$ cat src/rtl/comm_fx2_pkg.sv
`default_nettype none
// ============================================================================
//  Package     : comm_fx2_pkg
//  Description : Shared types and constants for the FX2 slave-FIFO protocol
//                engine: engine state encoding, command direction bit,
//                FIFO-select codes and the length-index width helper.
//  Revision    : 1.0 - initial release
// ============================================================================
package comm_fx2_pkg;

   // Engine states. The encoding is fixed so that debug captures are stable.
   typedef enum logic [2:0] {
      IDLE    = 3'd0,
      GET_LEN = 3'd1,
      H2F     = 3'd2,
      TURN    = 3'd3,
      F2H     = 3'd4,
      PKTEND  = 3'd5
   } state_e;

   // Bit of the command byte that selects the transfer direction (1 = read).
   localparam int CMD_DIR_BIT = 7;

   // FX2 FIFO select codes.
   localparam logic FIFO_OUT = 1'b0;   // EP2, host -> FPGA
   localparam logic FIFO_IN  = 1'b1;   // EP6, FPGA -> host

   // Width of the index that walks the length bytes. A single length byte
   // still needs a one-bit index so the port/register never collapses to 0.
   function automatic int len_idx_width(input int len_bytes);
      return (len_bytes <= 1) ? 1 : $clog2(len_bytes);
   endfunction

endpackage
`default_nettype wire

$ cat src/rtl/fx2_xfer_counter.sv
`default_nettype none
// ============================================================================
//  Module      : fx2_xfer_counter
//  Description : Transfer bookkeeping for the FX2 engine. Assembles the
//                big-endian length field, counts the remaining bytes down,
//                tracks the position inside the current IN packet and
//                raises the last-byte / short-packet flags.
//  Revision    : 1.0 - initial release
//
//  Ports
//    clk_i        in   clock
//    rst_ni       in   asynchronous active-low reset
//    start_i      in   command accepted: clear length count and byte index
//    len_shift_i  in   shift len_byte_i into the length (MSB first)
//    len_byte_i   in   length byte from the FX2 bus
//    dec_i        in   one data byte moved: decrement the remaining count
//    pkt_clr_i    in   clear the IN packet byte position
//    pkt_inc_i    in   one IN byte written: advance the packet position
//    len_last_o   out  the length byte being read now is the final one
//    len_zero_o   out  the length including the current byte is zero
//    cnt_last_o   out  exactly one data byte remains
//    pkt_short_o  out  writing one more IN byte leaves a partial packet
// ============================================================================
module fx2_xfer_counter
   import comm_fx2_pkg::*;
#(
   parameter int LEN_BYTES = 4,
   parameter int PKT_SIZE  = 512
) (
   input  logic       clk_i,
   input  logic       rst_ni,
   input  logic       start_i,
   input  logic       len_shift_i,
   input  logic [7:0] len_byte_i,
   input  logic       dec_i,
   input  logic       pkt_clr_i,
   input  logic       pkt_inc_i,
   output logic       len_last_o,
   output logic       len_zero_o,
   output logic       cnt_last_o,
   output logic       pkt_short_o
);

   localparam int CNT_W  = 8 * LEN_BYTES;
   localparam int LIDX_W = len_idx_width(LEN_BYTES);
   localparam int PKT_W  = $clog2(PKT_SIZE);

   logic [CNT_W-1:0]  cnt_q,  cnt_d;
   logic [LIDX_W-1:0] lidx_q, lidx_d;
   logic [PKT_W-1:0]  pkt_q,  pkt_d;
   logic [CNT_W-1:0]  w_shifted;

   // Length value with the current bus byte appended as the new LSB.
   generate
      if (LEN_BYTES > 1) begin : g_shift_multi
         assign w_shifted = {cnt_q[CNT_W-9:0], len_byte_i};
      end else begin : g_shift_single
         assign w_shifted = len_byte_i;
      end
   endgenerate

   always_comb begin
      cnt_d  = cnt_q;
      lidx_d = lidx_q;
      pkt_d  = pkt_q;

      if (start_i) begin
         cnt_d  = '0;
         lidx_d = '0;
      end else if (len_shift_i) begin
         cnt_d  = w_shifted;
         lidx_d = lidx_q + LIDX_W'(1);
      end else if (dec_i) begin
         cnt_d  = cnt_q - CNT_W'(1);
      end

      // PKT_SIZE is a power of two, so the natural wrap of the register is
      // exactly the modulo-PKT_SIZE packet position.
      if (pkt_clr_i) begin
         pkt_d = '0;
      end else if (pkt_inc_i) begin
         pkt_d = pkt_q + PKT_W'(1);
      end
   end

   always_ff @(posedge clk_i or negedge rst_ni) begin
      if (!rst_ni) begin
         cnt_q  <= '0;
         lidx_q <= '0;
         pkt_q  <= '0;
      end else begin
         cnt_q  <= cnt_d;
         lidx_q <= lidx_d;
         pkt_q  <= pkt_d;
      end
   end

   assign len_last_o  = (lidx_q == LIDX_W'(LEN_BYTES - 1));
   assign len_zero_o  = (w_shifted == '0);
   assign cnt_last_o  = (cnt_q == CNT_W'(1));
   // After the increment the position is non-zero unless the packet was
   // one byte short of full, i.e. the position is currently all ones.
   assign pkt_short_o = ~(&pkt_q);

endmodule
`default_nettype wire

$ cat src/rtl/comm_fpga_fx2_mc.sv
`default_nettype none
// ============================================================================
//  Module      : comm_fpga_fx2_mc
//  Description : FX2 slave-FIFO protocol engine for the FPGALink host link.
//                Parses a command byte and a big-endian length, then streams
//                EP2 data onto the h2f channel or f2h data into EP6, with an
//                explicit bus turnaround and exact short-packet commit.
//  Revision    : 1.0 - initial release
//
//  Ports
//    clk_in          in   clock, rising edge
//    reset_in        in   asynchronous active-low reset
//    fx2FifoSel_out  out  0 = EP2 (host->FPGA), 1 = EP6 (FPGA->host)
//    fx2Data_in      in   FX2 data bus input
//    fx2Data_out     out  FX2 data bus output
//    fx2Data_sel     out  1 = FPGA drives the FX2 bus
//    fx2Read_out     out  SLRD, active-low
//    fx2GotData_in   in   EP2 not empty
//    fx2Write_out    out  SLWR, active-low
//    fx2GotRoom_in   in   EP6 not full
//    fx2PktEnd_out   out  PKTEND, active-low single-cycle pulse
//    chanAddr_out    out  channel of the current transfer
//    h2fData_out     out  host->FPGA data
//    h2fValid_out    out  host->FPGA valid
//    h2fReady_in     in   host->FPGA ready
//    f2hData_in      in   FPGA->host data
//    f2hValid_in     in   FPGA->host valid
//    f2hReady_out    out  FPGA->host ready
//    xferActive_out  out  transfer in progress
//    xferDir_out     out  latched direction, 1 = read
// ============================================================================
module comm_fpga_fx2_mc
   import comm_fx2_pkg::*;
#(
   parameter int CHAN_WIDTH = 7,
   parameter int LEN_BYTES  = 4,
   parameter int PKT_SIZE   = 512
) (
   input  logic                  clk_in,
   input  logic                  reset_in,
   output logic                  fx2FifoSel_out,
   input  logic [7:0]            fx2Data_in,
   output logic [7:0]            fx2Data_out,
   output logic                  fx2Data_sel,
   output logic                  fx2Read_out,
   input  logic                  fx2GotData_in,
   output logic                  fx2Write_out,
   input  logic                  fx2GotRoom_in,
   output logic                  fx2PktEnd_out,
   output logic [CHAN_WIDTH-1:0] chanAddr_out,
   output logic [7:0]            h2fData_out,
   output logic                  h2fValid_out,
   input  logic                  h2fReady_in,
   input  logic [7:0]            f2hData_in,
   input  logic                  f2hValid_in,
   output logic                  f2hReady_out
   ,
   output logic                  xferActive_out,
   output logic                  xferDir_out
);

   state_e                state_q, state_d;
   logic [CHAN_WIDTH-1:0] chan_q,  chan_d;
   logic                  dir_q,   dir_d;
   logic [1:0]            run_q;

   logic w_start, w_len_shift, w_dec, w_pkt_clr, w_pkt_inc;
   logic w_len_last, w_len_zero, w_cnt_last, w_pkt_short;
   logic w_cmd_rd, w_h2f_hs, w_f2h_hs;

   // Reset is asserted asynchronously everywhere; its release reaches the
   // engine through this two-stage enable. Until it is set no command byte
   // is read, so no state or counter register can change on the edge where
   // reset_in is released.
   always_ff @(posedge clk_in or negedge reset_in) begin
      if (!reset_in) begin
         run_q <= '0;
      end else begin
         run_q <= {run_q[0], 1'b1};
      end
   end

   always_ff @(posedge clk_in or negedge reset_in) begin
      if (!reset_in) begin
         state_q <= IDLE;
         chan_q  <= '0;
         dir_q   <= 1'b0;
      end else begin
         state_q <= state_d;
         chan_q  <= chan_d;
         dir_q   <= dir_d;
      end
   end

   assign w_cmd_rd = run_q[1] & fx2GotData_in;
   assign w_h2f_hs = fx2GotData_in & h2fReady_in;
   assign w_f2h_hs = f2hValid_in & fx2GotRoom_in;

   always_comb begin
      state_d        = state_q;
      chan_d         = chan_q;
      dir_d          = dir_q;
      fx2FifoSel_out = FIFO_OUT;
      fx2Data_out    = 8'h00;
      fx2Data_sel    = 1'b0;
      fx2Read_out    = 1'b1;
      fx2Write_out   = 1'b1;
      fx2PktEnd_out  = 1'b1;
      h2fData_out    = 8'h00;
      h2fValid_out   = 1'b0;
      f2hReady_out   = 1'b0;
      w_start        = 1'b0;
      w_len_shift    = 1'b0;
      w_dec          = 1'b0;
      w_pkt_clr      = 1'b0;
      w_pkt_inc      = 1'b0;

      case (state_q)
         IDLE: begin
            fx2Read_out = ~w_cmd_rd;
            if (w_cmd_rd) begin
               chan_d  = fx2Data_in[CHAN_WIDTH-1:0];
               dir_d   = fx2Data_in[CMD_DIR_BIT];
               w_start = 1'b1;
               state_d = GET_LEN;
            end
         end

         GET_LEN: begin
            fx2Read_out = ~fx2GotData_in;
            if (fx2GotData_in) begin
               w_len_shift = 1'b1;
               if (w_len_last) begin
                  if (w_len_zero) begin
                     state_d = IDLE;
                  end else if (dir_q) begin
                     // Packet position restarts with every read transfer.
                     w_pkt_clr = 1'b1;
                     state_d   = TURN;
                  end else begin
                     state_d = H2F;
                  end
               end
            end
         end

         H2F: begin
            h2fData_out  = fx2Data_in;
            h2fValid_out = fx2GotData_in;
            fx2Read_out  = ~w_h2f_hs;
            if (w_h2f_hs) begin
               w_dec = 1'b1;
               if (w_cnt_last) begin
                  state_d = IDLE;
               end
            end
         end

         // One idle cycle on EP6 so the FX2 flags settle after the switch.
         TURN: begin
            fx2FifoSel_out = FIFO_IN;
            state_d        = F2H;
         end

         F2H: begin
            fx2FifoSel_out = FIFO_IN;
            fx2Data_sel    = 1'b1;
            fx2Data_out    = f2hData_in;
            f2hReady_out   = fx2GotRoom_in;
            fx2Write_out   = ~w_f2h_hs;
            if (w_f2h_hs) begin
               w_dec     = 1'b1;
               w_pkt_inc = 1'b1;
               if (w_cnt_last) begin
                  // A full final packet commits itself; a partial one
                  // needs an explicit PKTEND.
                  state_d = w_pkt_short ? PKTEND : IDLE;
               end
            end
         end

         PKTEND: begin
            fx2FifoSel_out = FIFO_IN;
            fx2PktEnd_out  = 1'b0;
            state_d        = IDLE;
         end

         default: begin
            state_d = IDLE;
         end
      endcase
   end

   fx2_xfer_counter #(
      .LEN_BYTES (LEN_BYTES),
      .PKT_SIZE  (PKT_SIZE)
   ) u_counter (
      .clk_i       (clk_in),
      .rst_ni      (reset_in),
      .start_i     (w_start),
      .len_shift_i (w_len_shift),
      .len_byte_i  (fx2Data_in),
      .dec_i       (w_dec),
      .pkt_clr_i   (w_pkt_clr),
      .pkt_inc_i   (w_pkt_inc),
      .len_last_o  (w_len_last),
      .len_zero_o  (w_len_zero),
      .cnt_last_o  (w_cnt_last),
      .pkt_short_o (w_pkt_short)
   );

   assign chanAddr_out   = chan_q;
   assign xferDir_out    = dir_q;
   assign xferActive_out = (state_q != IDLE);

endmodule
`default_nettype wire

$ cat config.mk
export PLATFORM = asap7
export DESIGN_NAME = comm_fpga_fx2_mc
export DESIGN_NICKNAME = d
export VERILOG_FILES = /design/src/rtl/comm_fx2_pkg.sv /design/src/rtl/fx2_xfer_counter.sv /design/src/rtl/comm_fpga_fx2_mc.sv
export SDC_FILE = /design/constraint.sdc
export NUM_CORES = 1
export LEC_CHECK = 0
export ABC_AREA = 1
export BUFFER_PORTS_ARGS = -buffer_cell BUFx3_ASAP7_75t_R
export CAP_MARGIN = 20
export CORE_MARGIN = 1.5
export CORE_UTILIZATION = 55
export CORNER = WC
export CTS_CLUSTER_SIZE = 12
export DETAILED_ROUTE_END_ITERATION = 10
export PLACE_DENSITY = 0.77
export SLEW_MARGIN = 10
export SYNTH_ARGS = -nofsm -noshare
export SYNTH_HDL_FRONTEND = slang
export SYNTH_HIERARCHICAL = 1
export SYNTH_MINIMUM_KEEP_SIZE = 0
export SYNTH_SLANG_ARGS = --single-unit
$ cat constraint.sdc
# times in ps, capacitances in fF
create_clock -name clk_in -period 989 [get_ports clk_in]
set_input_delay 49.45 -clock clk_in [delete_from_list [all_inputs] [get_ports clk_in]]
set_output_delay 49.45 -clock clk_in [all_outputs]
set_load 2 [all_outputs]
# Word-level counts from Yosys, hierarchy flattened
# Index checks and enable logic that the tools add are counted.
[op_classes] add_sub_neg=3 reduce_logical=10 n_eq_ne=14 n_bitwise=7 n_mux=40
[op_table] cell="$mux W32" n=3
[op_table] cell="$eq A32 B1 Y1 const B" n=1
[op_table] cell="$logic_not A32 Y1" n=1
[op_table] cell="$sub A32 B1 Y32 const B" n=1
[op_table] cell="$mux W3" n=8
[op_table] cell="$mux W1" n=19
[op_table] cell="$mux W9" n=2
[op_table] cell="$mux W8" n=2
[op_table] cell="$pmux W3 S5" n=1
[op_table] cell="$add A9 B1 Y9 const B" n=1
[op_table] cell="$reduce_and A9 Y1" n=1
[op_table] cell="$ne A2 B2 Y1 const B" n=4
[op_table] cell="$reduce_and A7 Y1" n=1
[op_table] cell="$eq A3 B2 Y1 const B" n=2
[op_table] cell="$eq A3 B3 Y1 const B" n=2
[op_table] cell="$mux W2" n=3
[op_table] cell="$ne A2 B1 Y1 const B" n=3
[op_table] cell="$reduce_bool A3 Y1" n=2
[op_table] cell="$not A1 Y1" n=4
[op_table] cell="$reduce_bool A2 Y1" n=2
[op_table] cell="$and A1 B1 Y1" n=3
[op_table] cell="$eq A3 B1 Y1 const B" n=1
[op_table] cell="$logic_not A3 Y1" n=1
[op_table] cell="$pmux W1 S3" n=1
[op_table] cell="other kinds (5)" n=5
[totals] output_inout_bits=32 wordCells=81 input_bits=22 regBits=56

# Depth between registers and ports, before layout
# Gate-level depths: netlist of run 1.
[logic_depth] ltp_word=6 depth_mapped=16

# Modules after synthesis
# The synthesis of run 1 kept the hierarchy.
[by_module_without_submodules] mod="fx2_xfer_counter" area_per_inst_um2=51.788 n_inst=1 cells_each=421
[by_module_without_submodules] mod="comm_fpga_fx2_mc" area_per_inst_um2=13.953 n_inst=1 cells_each=121

# Worst setup path before layout of run 1
# OpenSTA, ideal clock, no wires.
[synth_timing] path_kind="flip-flop to flip-flop" startpoint="reg u_counter.cnt_q[0]" endpoint="reg u_counter.pkt_q[5]" slack_ps=278.5 n_path_buf=0 arrival_time_ps=674.9 required_time_ps=953.4 path_stages_with_launch=16 synth_period_minus_slack_ps=710.5 path_cell_list="DFFASRHQNx1 NAND2x2 NOR2x2 NAND2x2 NOR2x2 NAND2x1 NOR3x1 INVx1 AND5x1 NOR2x1 INVx1 NAND2x1 NOR2x1 INVx1 NAND2x1 AND3x1"
[synth_via] elab_chain_len=6 word_cells_on_any_way=7 cone_classes="5 x mux; 2 x reduce/logical"
[synth_lines] item="start, declared" line="fx2_xfer_counter.sv:48" text="logic [CNT_W-1:0] cnt_q, cnt_d;"
[synth_lines] item="start signal, assigned" line="fx2_xfer_counter.sv:92" text="cnt_q <= cnt_d;"
[synth_lines] item="$logic_not A32 Y1 (*)" line="fx2_xfer_counter.sv:99" text="assign len_zero_o = (w_shifted == '0);"
[synth_lines] item="named net w_len_zero" line="comm_fpga_fx2_mc.sv:68" text="logic w_len_last, w_len_zero, w_cnt_last, w_pkt_short;"
[synth_lines] item="$mux W1 (*)" line="comm_fpga_fx2_mc.sv:134" text="if (w_len_zero) begin"
[synth_lines] item="$mux W1 (*)" line="comm_fpga_fx2_mc.sv:133" text="if (w_len_last) begin"
[synth_lines] item="$mux W1 (*)" line="comm_fpga_fx2_mc.sv:131" text="if (fx2GotData_in) begin"
[synth_lines] item="$mux W1 (*)" line="comm_fpga_fx2_mc.sv:118" text="case (state_q)"
[synth_lines] item="named net w_pkt_clr" line="comm_fpga_fx2_mc.sv:67" text="logic w_start, w_len_shift, w_dec, w_pkt_clr, w_pkt_inc;"
[synth_lines] item="$mux W9 or $reduce_bool A2 Y1 (tied branches)"
[synth_lines] item="end signal, assigned" line="fx2_xfer_counter.sv:94" text="pkt_q <= pkt_d;"
[synth_lines] item="end, declared" line="fx2_xfer_counter.sv:50" text="logic [PKT_W-1:0] pkt_q, pkt_d;"
# The timed path passes the listed nets; every way through them passes the cells marked *.
# A chain may end at the register's enable or synchronous reset.

# Worst setup path in the final report of run 1
[layout_timing] startpoint="reg state_q[2]" endpoint="reg u_counter.cnt_q[4]"
[layout_via] elab_chain_len=4 word_cells_on_any_way=10 cone_classes="3 x eq/ne; 5 x mux; 2 x reduce/logical"
[layout_lines] item="start, declared" line="comm_fpga_fx2_mc.sv:62" text="state_e state_q, state_d;"
[layout_lines] item="start signal, assigned" line="comm_fpga_fx2_mc.sv:89" text="state_q <= state_d;"
[layout_lines] item="$eq A3 B1 Y1 (*)" line="comm_fpga_fx2_mc.sv:118"
[layout_lines] item="$mux W1 (*)" line="comm_fpga_fx2_mc.sv:118"
[layout_lines] item="named net w_len_shift" line="comm_fpga_fx2_mc.sv:67"
[layout_lines] item="$mux W32" line="fx2_xfer_counter.sv:70" text="end else if (len_shift_i) begin"
[layout_lines] item="$mux W32" line="fx2_xfer_counter.sv:67" text="if (start_i) begin"
# Marks and branches as above.

==> results of run 1 <==
[cells by family after synthesis]
logic type / after synthesis / synth area share (%)
DFF: 56 / 32.3
xor gates and xnor gates: 8 / 1.97
and+or+nand+nor: 250 / 36.4
buffers and inverters: 99 / 8.38
AOI/OAI and AO/OA: 127 / 20.8
other: 2 / 0.133
[power by group through the flow]
stage | registers [mW] | logic, mW | clock network, mW
3_5_place_dp | 0.103 | 0.266 | 0
4_1_cts | 0.102 | 0.267 | 0.0269
6_report | 0.102 | 0.268 | 0.0266
2_1_floorplan | 0.0958 | 0.236 | 0
5_1_grt | 0.104 | 0.282 | 0.0283
3_3_place_gp | 0.103 | 0.263 | 0
[Yosys cell counts, types with 3 or more instances]
library cell  number
AND2x2            24
AND3x1            13
AO21x1            46
AOI211x1           3
AOI21x1           10
BUFx2             12
BUFx6f             3
DFFASRHQNx1       56
INVx1             76
INVx2              3
NAND2x1           91
NAND2x2            7
NAND3x1           15
NOR2x1            75
NOR2x2             6
OA21x2            17
OAI21x1           35
OAI22x1            7
OR3x1             12
OR4x1              3
XOR2x2             6
[worst max-delay path by stage]
| stage | from | to | slack (ps) | cells past startpoint |
|---|---|---|---|---|
| after global routing | state_q[2] | u_counter/cnt_q[4] | 146 | 8 |
| final | state_q[2] | u_counter/cnt_q[4] | 165 | 8 |
| after detailed placement | state_q[2] | u_counter/cnt_q[4] | 180 | 8 |
| after CTS | state_q[2] | u_counter/cnt_q[4] | 174 | 8 |
| after global placement | u_counter/cnt_q[12] | u_counter/pkt_q[5] | 190 | 15 |
| after floorplan | u_counter/cnt_q[0] | u_counter/pkt_q[5] | 278 | 15 |
[repair_timing]
item                      4_1_cts  5_1_grt
hold endpoints to repair        2       31
hold buffers                    2        3
setup buffers                   0        0
[area by class of cell]
cell class,instances,area [sq um],area share [%]
clock buffer,6,0.583,0.777
clock inverter,2,0.190,0.253
inverter,80,3.65,4.86
multi-input combinational,385,38.9,51.9
sequential,56,21.2,28.3
tap,80,2.33,3.11
tie,57,2.49,3.32
timing repair buffer,61,5.66,7.54
[routing by layer]
| metal | vias up | GRT usage [%] | routed length (um) | part of all wire [%] |
|---|---|---|---|---|
| M5 | 0 | 1.50 | 27 | 1.9 |
| M4 | 25 | 1.75 | 133 | 9.6 |
| M6 | 0 | 0 | 0 | 0 |
| M1 | 1874 | - | - | - |
| M2 | 2658 | 20.8 | 516 | 37 |
| M7 | - | 0 | 0 | 0 |
| M3 | 341 | 18.2 | 709 | 51 |
[sequential cells by signal, summed over array words and instances (netlist names)]
name and flops:
chanAddr_out 7, u_counter/pkt_q 9, state_q 3, u_counter/cnt_q 32, xferDir_out 1, u_counter/lidx_q 2
run_q 2
[stage by stage]
stage                     util, %  hold WS, ps
final                        63.7         11.9
after global routing         63.7         10.8
after CTS                    63.0         4.78
after detailed placement     62.2         69.2
after global placement       62.2         67.6
after floorplan                 -         21.2
[worst max-delay path, stage by stage (launching register included)]
cell and delay [ps]:
DFFASRHQNx1 154, NAND2x1 46, NOR2x1 50, AND2x2 78, INVx2 95, AO21x1 149, INVx1 132, OA21x2 58
AO32x1 46
==> impl_metrics.json, run 1 <==
{
  "worstSkewPairLatency_ps": 88,
  "drt_iter0_drc": 110,
  "cp-start-kind": "register",
  "dp_cells": 712,
  "hold_class": "in -> reg",
  "fin_crit_ps": 824,
  "syn_inst": 542,
  "rsz0062_at_grt": "false",
  "power.total_mw": 0.397,
  "min_path_cells": 4,
  "crit_path_end_kind": "register",
  "setup_tns_ps": 0,
  "drive_gt1_share_pct": 21.5,
  "dieArea_sq_um": 194,
  "swShare_pct": 51.3,
  "hp-start": "fx2GotData_in",
  "skew_ps": 7.24,
  "final_cell_mix": "NAND2x1, INVx1, NOR2x1",
  "final_nets": 668,
  "ys_ff_latch": 56,
  "pwr-share-comb_pct": 67.6,
  "yosys.area.top_type": "DFFASRHQNx1",
  "io_pins": 54,
  "status": "completed",
  "io_buffers": 53,
  "coreArea_sq_um": 118,
  "placement.cell_area_sq_um": 73.3,
  "die_x_um": 13.9,
  "row_count": 40,
  "r2r_setup_slack_ps": 165,
  "p_switching_mw": 0.204,
  "maxCapViolations": 0,
  "reg2reg_depth": 8,
  "fin_area_sq_um": 75.0,
  "vias_per_cell": 6.74,
  "grt_pass1_vias": 4490,
  "cts.sinks": 56,
  "worst-slew-pin-transition_ps": 252,
  "worstHoldEndpoint": "state_q[0]",
  "cts_tree": "built",
  "mostFrequentLayoutCell": "NAND2x1",
  "grt_pass1_wl_mm": 2.26,
  "yosysTopAreaCellShare_pct": 32.3,
  "clock-root-buffer": "BUFx4",
  "vdd_drop_max_mv": 3.27,
  "grt_usage_pct": 8.73,
  "clkTransAtPathRegs_ps": 49,
  "overflow": 0,
  "synth_ff_type": "DFFASRHQNx1",
  "min_period_over_period_pct": 83.3,
  "drt_wl_total_mm": 1.39,
  "slew_headroom_pct": 21.2,
  "clk_path_buf_depth": 2,
  "fp.dieH_um": 13.9,
  "clock_power_share_pct": 6.7,
  "drc": 0,
  "drv_slew": 0,
  "ant_nets": 0,
  "seq_power_share_pct": 25.7,
  "fill_cells": 667,
  "firstDrtPassIters": 4,
  "avgSynthCellArea_sq_um": 0.121,
  "cp_data_arrival_time_ps": 910,
  "internal_power_mw": 0.192,
  "initial_core_util_pct": 55.8,
  "grt_max_degree": 57,
  "stdcell_count": 727,
  "async_flop_share_pct": 100,
  "reg2reg_to": "u_counter/cnt_q[4]",
  "htree_levels": 2,
  "hold_viol_final": 0,
  "cts_resized": 0,
  "crit_type": "reg -> reg",
  "area.growth.synth_to_final_pct": 14.1,
  "synth_cell_types": 38,
  "dp_slack_ps": 180,
  "required_ps": 1075,
  "clock.fmax_ghz": 1.21,
  "power_leakage_nw": 773,
  "dp_hpwl_mm": 1.08,
  "reg2reg_from": "state_q[2]",
  "layout_setup_ws_ps": 165,
  "setup_viol": 0,
  "wl_per_cell_um": 1.91,
  "numCtsBuffers": 5,
  "n_antenna_cell": 0,
  "place.gp.congestion": 0.564,
  "p_per_area_nw_per_um2": 5290,
  "crit_fanout": 26,
  "vias": 4898,
  "yosys_warnings": 33,
  "synth.area.top_cells": "DFFASRHQNx1, NAND2x1, NOR2x1",
  "seq_area_frac_synth_pct": 32.3,
  "synth.cell_area_sq_um": 65.7
}
No activity file was read; power rests on OpenSTA's default activity.
==> run 2, diff against run 1 <==
==> constraint.sdc (replaced) <==
# times in ps, capacitances in fF
create_clock -name clk_in -period 780 [get_ports clk_in]
set_input_delay 39 -clock clk_in [delete_from_list [all_inputs] [get_ports clk_in]]
set_output_delay 39 -clock clk_in [all_outputs]
set_load 2 [all_outputs]
==> impl_metrics.json, run 2 (same netlist as run 1, synthesis figures left out) <==
{
  "fp.dieH_um": 13.9,
  "cp_data_arrival_time_ps": 804,
  "clkTransAtPathRegs_ps": 49,
  "final_nets": 674,
  "final_cell_mix": "NAND2x1, INVx1, NOR2x1",
  "clk_path_buf_depth": 2,
  "dieArea_sq_um": 194,
  "row_count": 40,
  "grt_usage_pct": 8.64,
  "grt_pass1_vias": 4602,
  "cts.sinks": 56,
  "ant_nets": 0,
  "required_ps": 844,
  "initial_core_util_pct": 55.8,
  "clock-root-buffer": "BUFx4",
  "die_x_um": 13.9,
  "internal_power_mw": 0.247,
  "hold_viol_final": 0,
  "crit_path_end_kind": "register",
  "vias": 4910,
  "crit_fanout": 7,
  "vias_per_cell": 6.70,
  "overflow": 0,
  "coreArea_sq_um": 118,
  "power.total_mw": 0.508,
  "drive_gt1_share_pct": 22.2,
  "drt_iter0_drc": 105,
  "largest_register_ffs": 32,
  "cp_slowest_cell": "DFFASRHQNx1",
  "numCtsBuffers": 5,
  "max_stage_delay_ps": 139,
  "place.gp.congestion": 0.564,
  "hold_class": "in -> reg",
  "wl_per_cell_um": 1.86,
  "setup_tns_ps": 0,
  "htree_levels": 2,
  "use_m3_pct": 18.5,
  "drt_wl_total_mm": 1.37,
  "rsz0062_at_grt": "false",
  "grt-busiest-layer": "M2",
  "skew_ps": 7.21,
  "crit_chain": "NAND2x2 -> NOR2x2 -> NAND2x2 -> NOR2x2 -> NAND2x1 -> NOR3x1 -> INVx1 -> AND5x1 -> NOR2x1 -> INVx1 -> NAND2x1 -> NOR2x1 -> INVx1 -> NAND2x1 -> AND3x1",
  "min_period_over_period_pct": 94.8,
  "vdd_drop_max_mv": 3.88,
  "pwr-share-comb_pct": 67.4,
  "clock_power_share_pct": 7.6,
  "grt_max_degree": 37,
  "holdWs_ps": 2.99,
  "seq_power_share_pct": 25.0,
  "grt_pass1_wl_mm": 2.23,
  "fin_crit_ps": 739,
  "setup_viol": 0,
  "worstSkewPairLatency_ps": 90,
  "dp_hpwl_mm": 1.08,
  "area.growth.synth_to_final_pct": 14.4,
  "top_register": "u_counter/cnt_q",
  "n_antenna_cell": 0,
  "status": "completed",
  "cts_tree": "built",
  "io_buffers": 53,
  "mostFrequentLayoutCell": "NAND2x1",
  "drc": 0,
  "fin_util_pct": 63.8,
  "cts_resized": 0,
  "maxCapViolations": 0,
  "p_switching_mw": 0.260,
  "slew_headroom_pct": 22.4,
  "p_per_area_nw_per_um2": 6750,
  "io_pins": 54,
  "firstDrtPassIters": 4,
  "swShare_pct": 51.2,
  "gr-usage-m2_pct": 19.8,
  "use_m4_pct": 1.79,
  "power_leakage_nw": 775,
  "crit_type": "reg -> reg",
  "drv_slew": 0,
  "worst-slew-pin-transition_ps": 248,
  "cp-start-kind": "register",
  "clock.fmax_ghz": 1.35
}
[run 2: layout make-up]
cell class,instances,area [sq um]
multi-input cells,385,38.9
repair buffers,67,5.66
flip-flops and latches,56,21.2
inverters,80,3.65
clock inverters,2,0.219
tie cells,57,2.49
clock buffers,6,0.714
well taps,80,2.33
fillers,636,42.6
[run 2: final timing paths]
check                           cells past startpoint  slack [ps]                from                  to
worst max-delay path                               15          41  u_counter/cnt_q[0]  u_counter/pkt_q[5]
worst min-delay path                                4           3       fx2Data_in[1]  u_counter/cnt_q[1]
worst max register to register                     15          41  u_counter/cnt_q[0]  u_counter/pkt_q[5]
worst min register to register                      1          68            run_q[0]            run_q[1]
max in group asynchronous                           3         683            reset_in  u_counter/cnt_q[6]
min in group asynchronous                           3           7            reset_in          state_q[0]
[run 2: through the flow]
step           setup WS, ps  std cells  cell area (sq um)
3_3_place_gp           70.0        720               73.9
5_1_grt                3.08        733               75.2
3_5_place_dp           46.7        720               73.9
2_1_floorplan          69.5        597               68.1
4_1_cts                43.4        733               75.2
6_report               40.8        733               75.2
[run 2: repair_timing]
action | CTS | global route
endpoints found under the hold margin | 23 | 0
hold buffers | 5 | 0
setup buffers | 0 | 0
[run 2: power groups by stage]
stage | clock network [mW] | registers, mW | logic (mW)
floorplan | 0 | 0.121 | 0.299
global placement | 0 | 0.128 | 0.337
detailed placement | 0 | 0.129 | 0.340
CTS | 0.0388 | 0.127 | 0.342
global route | 0.0407 | 0.129 | 0.359
finish | 0.0384 | 0.127 | 0.342
[run 2: per-layer routing]
layer	vias to the layer above	routed length, um
M7	-	0
M6	0	0
M5	0	29
M4	29	126
M3	311	703
M2	2684	506
M1	1886	-
[run 2: worst max-delay path, delay by kind of cell (launching register included)]
kind | cells | cell delay (ps)
DFF | 1 | 139
buffers and inverters | 3 | 95
and+or+nand+nor | 12 | 476
==> run 3, diff against run 2 <==
--- a/config.mk
+++ b/config.mk
@@ -14,6 +14,7 @@
 export CTS_CLUSTER_SIZE = 12
 export DETAILED_ROUTE_END_ITERATION = 10
 export PLACE_DENSITY = 0.77
+export REMOVE_ABC_BUFFERS = 1
 export SLEW_MARGIN = 10
 export SYNTH_ARGS = -nofsm -noshare
 export SYNTH_HDL_FRONTEND = slang
==> impl_metrics.json, run 3 (same netlist as run 1, synthesis figures left out) <==
{
  "skew_ps": 7.71,
  "initial_core_util_pct": 55.8,
  "grt_usage_pct": 8.71,
  "dieArea_sq_um": 194,
  "worst-slew-pin-transition_ps": 215,
  "slew_headroom_pct": 32.7,
  "mostFrequentLayoutCell": "NAND2x1",
  "reg2reg_from": "u_counter/cnt_q[2]",
  "drive_gt1_share_pct": 22.8,
  "row_count": 40,
  "final_cell_mix": "NAND2x1, INVx1, NOR2x1",
  "io_buffers": 53,
  "drv_slew": 0,
  "dp_hpwl_mm": 1.11,
  "holdWs_ps": 4.33,
  "crit_fanout": 7,
  "area.growth.synth_to_final_pct": 14.9,
  "clk_path_buf_depth": 2,
  "path_common_cell": "NAND2x1",
  "grt_pass1_wl_mm": 2.22,
  "cp.buffers_inverters": 3,
  "reg2reg_depth": 15,
  "n_antenna_cell": 0,
  "htree_levels": 2,
  "use_m3_pct": 17.8,
  "crit_chain": "NAND2x1 -> NOR2x2 -> NAND2x2 -> NOR2x2 -> NAND2x1 -> NOR3x1 -> INVx1 -> AND5x2 -> NOR2x1 -> INVx1 -> NAND2x1 -> NOR2x1 -> INVx1 -> NAND2x1 -> AND3x1",
  "clock.fmax_ghz": 1.36,
  "reg2reg_to": "u_counter/pkt_q[5]",
  "cp-start-kind": "register",
  "wl_per_cell_um": 1.89,
  "rsz0062_at_grt": "false",
  "die_x_um": 13.9,
  "gr-usage-m2_pct": 20.1,
  "hp-start": "fx2GotData_in",
  "hold_viol_final": 0,
  "grt-busiest-layer": "M2",
  "clock-root-buffer": "BUFx4",
  "numCtsBuffers": 5,
  "worstHoldEndpoint": "state_q[0]",
  "vias_per_cell": 6.70,
  "setup_viol": 0,
  "power_leakage_nw": 776,
  "min_path_cells": 4,
  "vdd_drop_max_mv": 2.78,
  "largest_register_ffs": 32,
  "cp_data_arrival_time_ps": 799,
  "required_ps": 843,
  "ant_nets": 0,
  "min_period_over_period_pct": 94.3,
  "overflow": 0,
  "p_per_area_nw_per_um2": 6720,
  "fin_crit_ps": 736,
  "drc": 0,
  "drt_iter0_drc": 67,
  "grt_pass1_vias": 4528,
  "top_register": "u_counter/cnt_q",
  "drt_wl_total_mm": 1.40,
  "worstSkewPairLatency_ps": 88,
  "cp_slowest_cell": "DFFASRHQNx1",
  "hold_class": "in -> reg",
  "place.gp.congestion": 0.583,
  "firstDrtPassIters": 4,
  "use_m4_pct": 2.50,
  "grt_max_degree": 42,
  "status": "completed",
  "fill_cells": 647,
  "crit_path_end_kind": "register",
  "vias": 4938,
  "path_delay_family": "simple AND/OR/NAND/NOR gates",
  "maxCapViolations": 0,
  "fp.dieH_um": 13.9,
  "max_stage_delay_ps": 118,
  "final_nets": 679,
  "io_pins": 54,
  "r2r_setup_slack_ps": 44,
  "crit_type": "reg -> reg",
  "cts_tree": "built",
  "clkTransAtPathRegs_ps": 48,
  "cts.sinks": 56,
  "fin_util_pct": 64.1,
  "coreArea_sq_um": 118
}
[run 3: what timing repair did]
action | in CTS | in global routing
hold buffers | 4 | 0
setup buffers | 0 | 2
endpoints found under the setup margin | 0 | 1
endpoints found under the hold margin | 26 | 0
resized for setup | 0 | 1
[run 3: metrics by stage]
stage | worst slack, ps | TNS (ps) | cell area, sq um | total power, mW | instances
floorplan | -45.1 | -339 | 66.3 | 0.409 | 578
global placement | 45.1 | 0 | 74.2 | 0.468 | 724
detailed placement | 24.4 | 0 | 74.2 | 0.473 | 724
CTS | 19.7 | 0 | 75.2 | 0.505 | 735
global route | 14.9 | 0 | 75.5 | 0.527 | 737
finish | 44.2 | 0 | 75.5 | 0.507 | 737
[run 3: power breakdown]
| part | total, mW | switching, mW | leakage [nW] | internal, mW |
|---|---|---|---|---|
| sequential | 0.123 | 0.0295 | 121 | 0.0938 |
| clock | 0.0323 | 0.0213 | 11.3 | 0.0109 |
| combinational | 0.352 | 0.210 | 643 | 0.141 |
| total | 0.507 | 0.260 | 776 | 0.246 |
[run 3: worst max-delay path by stage]
stage / from / endpoint / slack, ps / cells after the start
floorplan: state_q[2] / u_counter/cnt_q[26] / -45 / 9
global placement: u_counter/cnt_q[2] / u_counter/pkt_q[5] / 45 / 15
detailed placement: u_counter/cnt_q[2] / u_counter/pkt_q[5] / 24 / 15
CTS: u_counter/cnt_q[2] / u_counter/pkt_q[5] / 20 / 15
global route: u_counter/cnt_q[2] / u_counter/pkt_q[5] / 15 / 15
finish: u_counter/cnt_q[2] / u_counter/pkt_q[5] / 44 / 15
[run 3: per-layer routing]
layer	routed length, um	vias up
M7	0	-
M6	0	0
M5	41	0
M4	157	47
M3	696	321
M2	502	2675
M1	-	1895
[run 3: worst register-to-register path, delay by kind of cell (launching register included)]
| kind | cells | stage delay, ps |
|---|---|---|
| and+or+nand+nor | 12 | 495 |
| DFF | 1 | 118 |
| buffers and inverters | 3 | 98 |
[run 3: cell type report]
| cell class | instances | area [sq um] | area share (%) |
|---|---|---|---|
| clock buffers | 6 | 0.583 | 0.772 |
| clock inverters | 1 | 0.117 | 0.154 |
| inverters | 80 | 3.65 | 4.83 |
| multi-input cells | 385 | 39.1 | 51.8 |
| flip-flops and latches | 56 | 21.2 | 28.1 |
| well taps | 80 | 2.33 | 3.09 |
| tie cells | 57 | 2.49 | 3.30 |
| repair buffers | 72 | 6.04 | 7.99 |
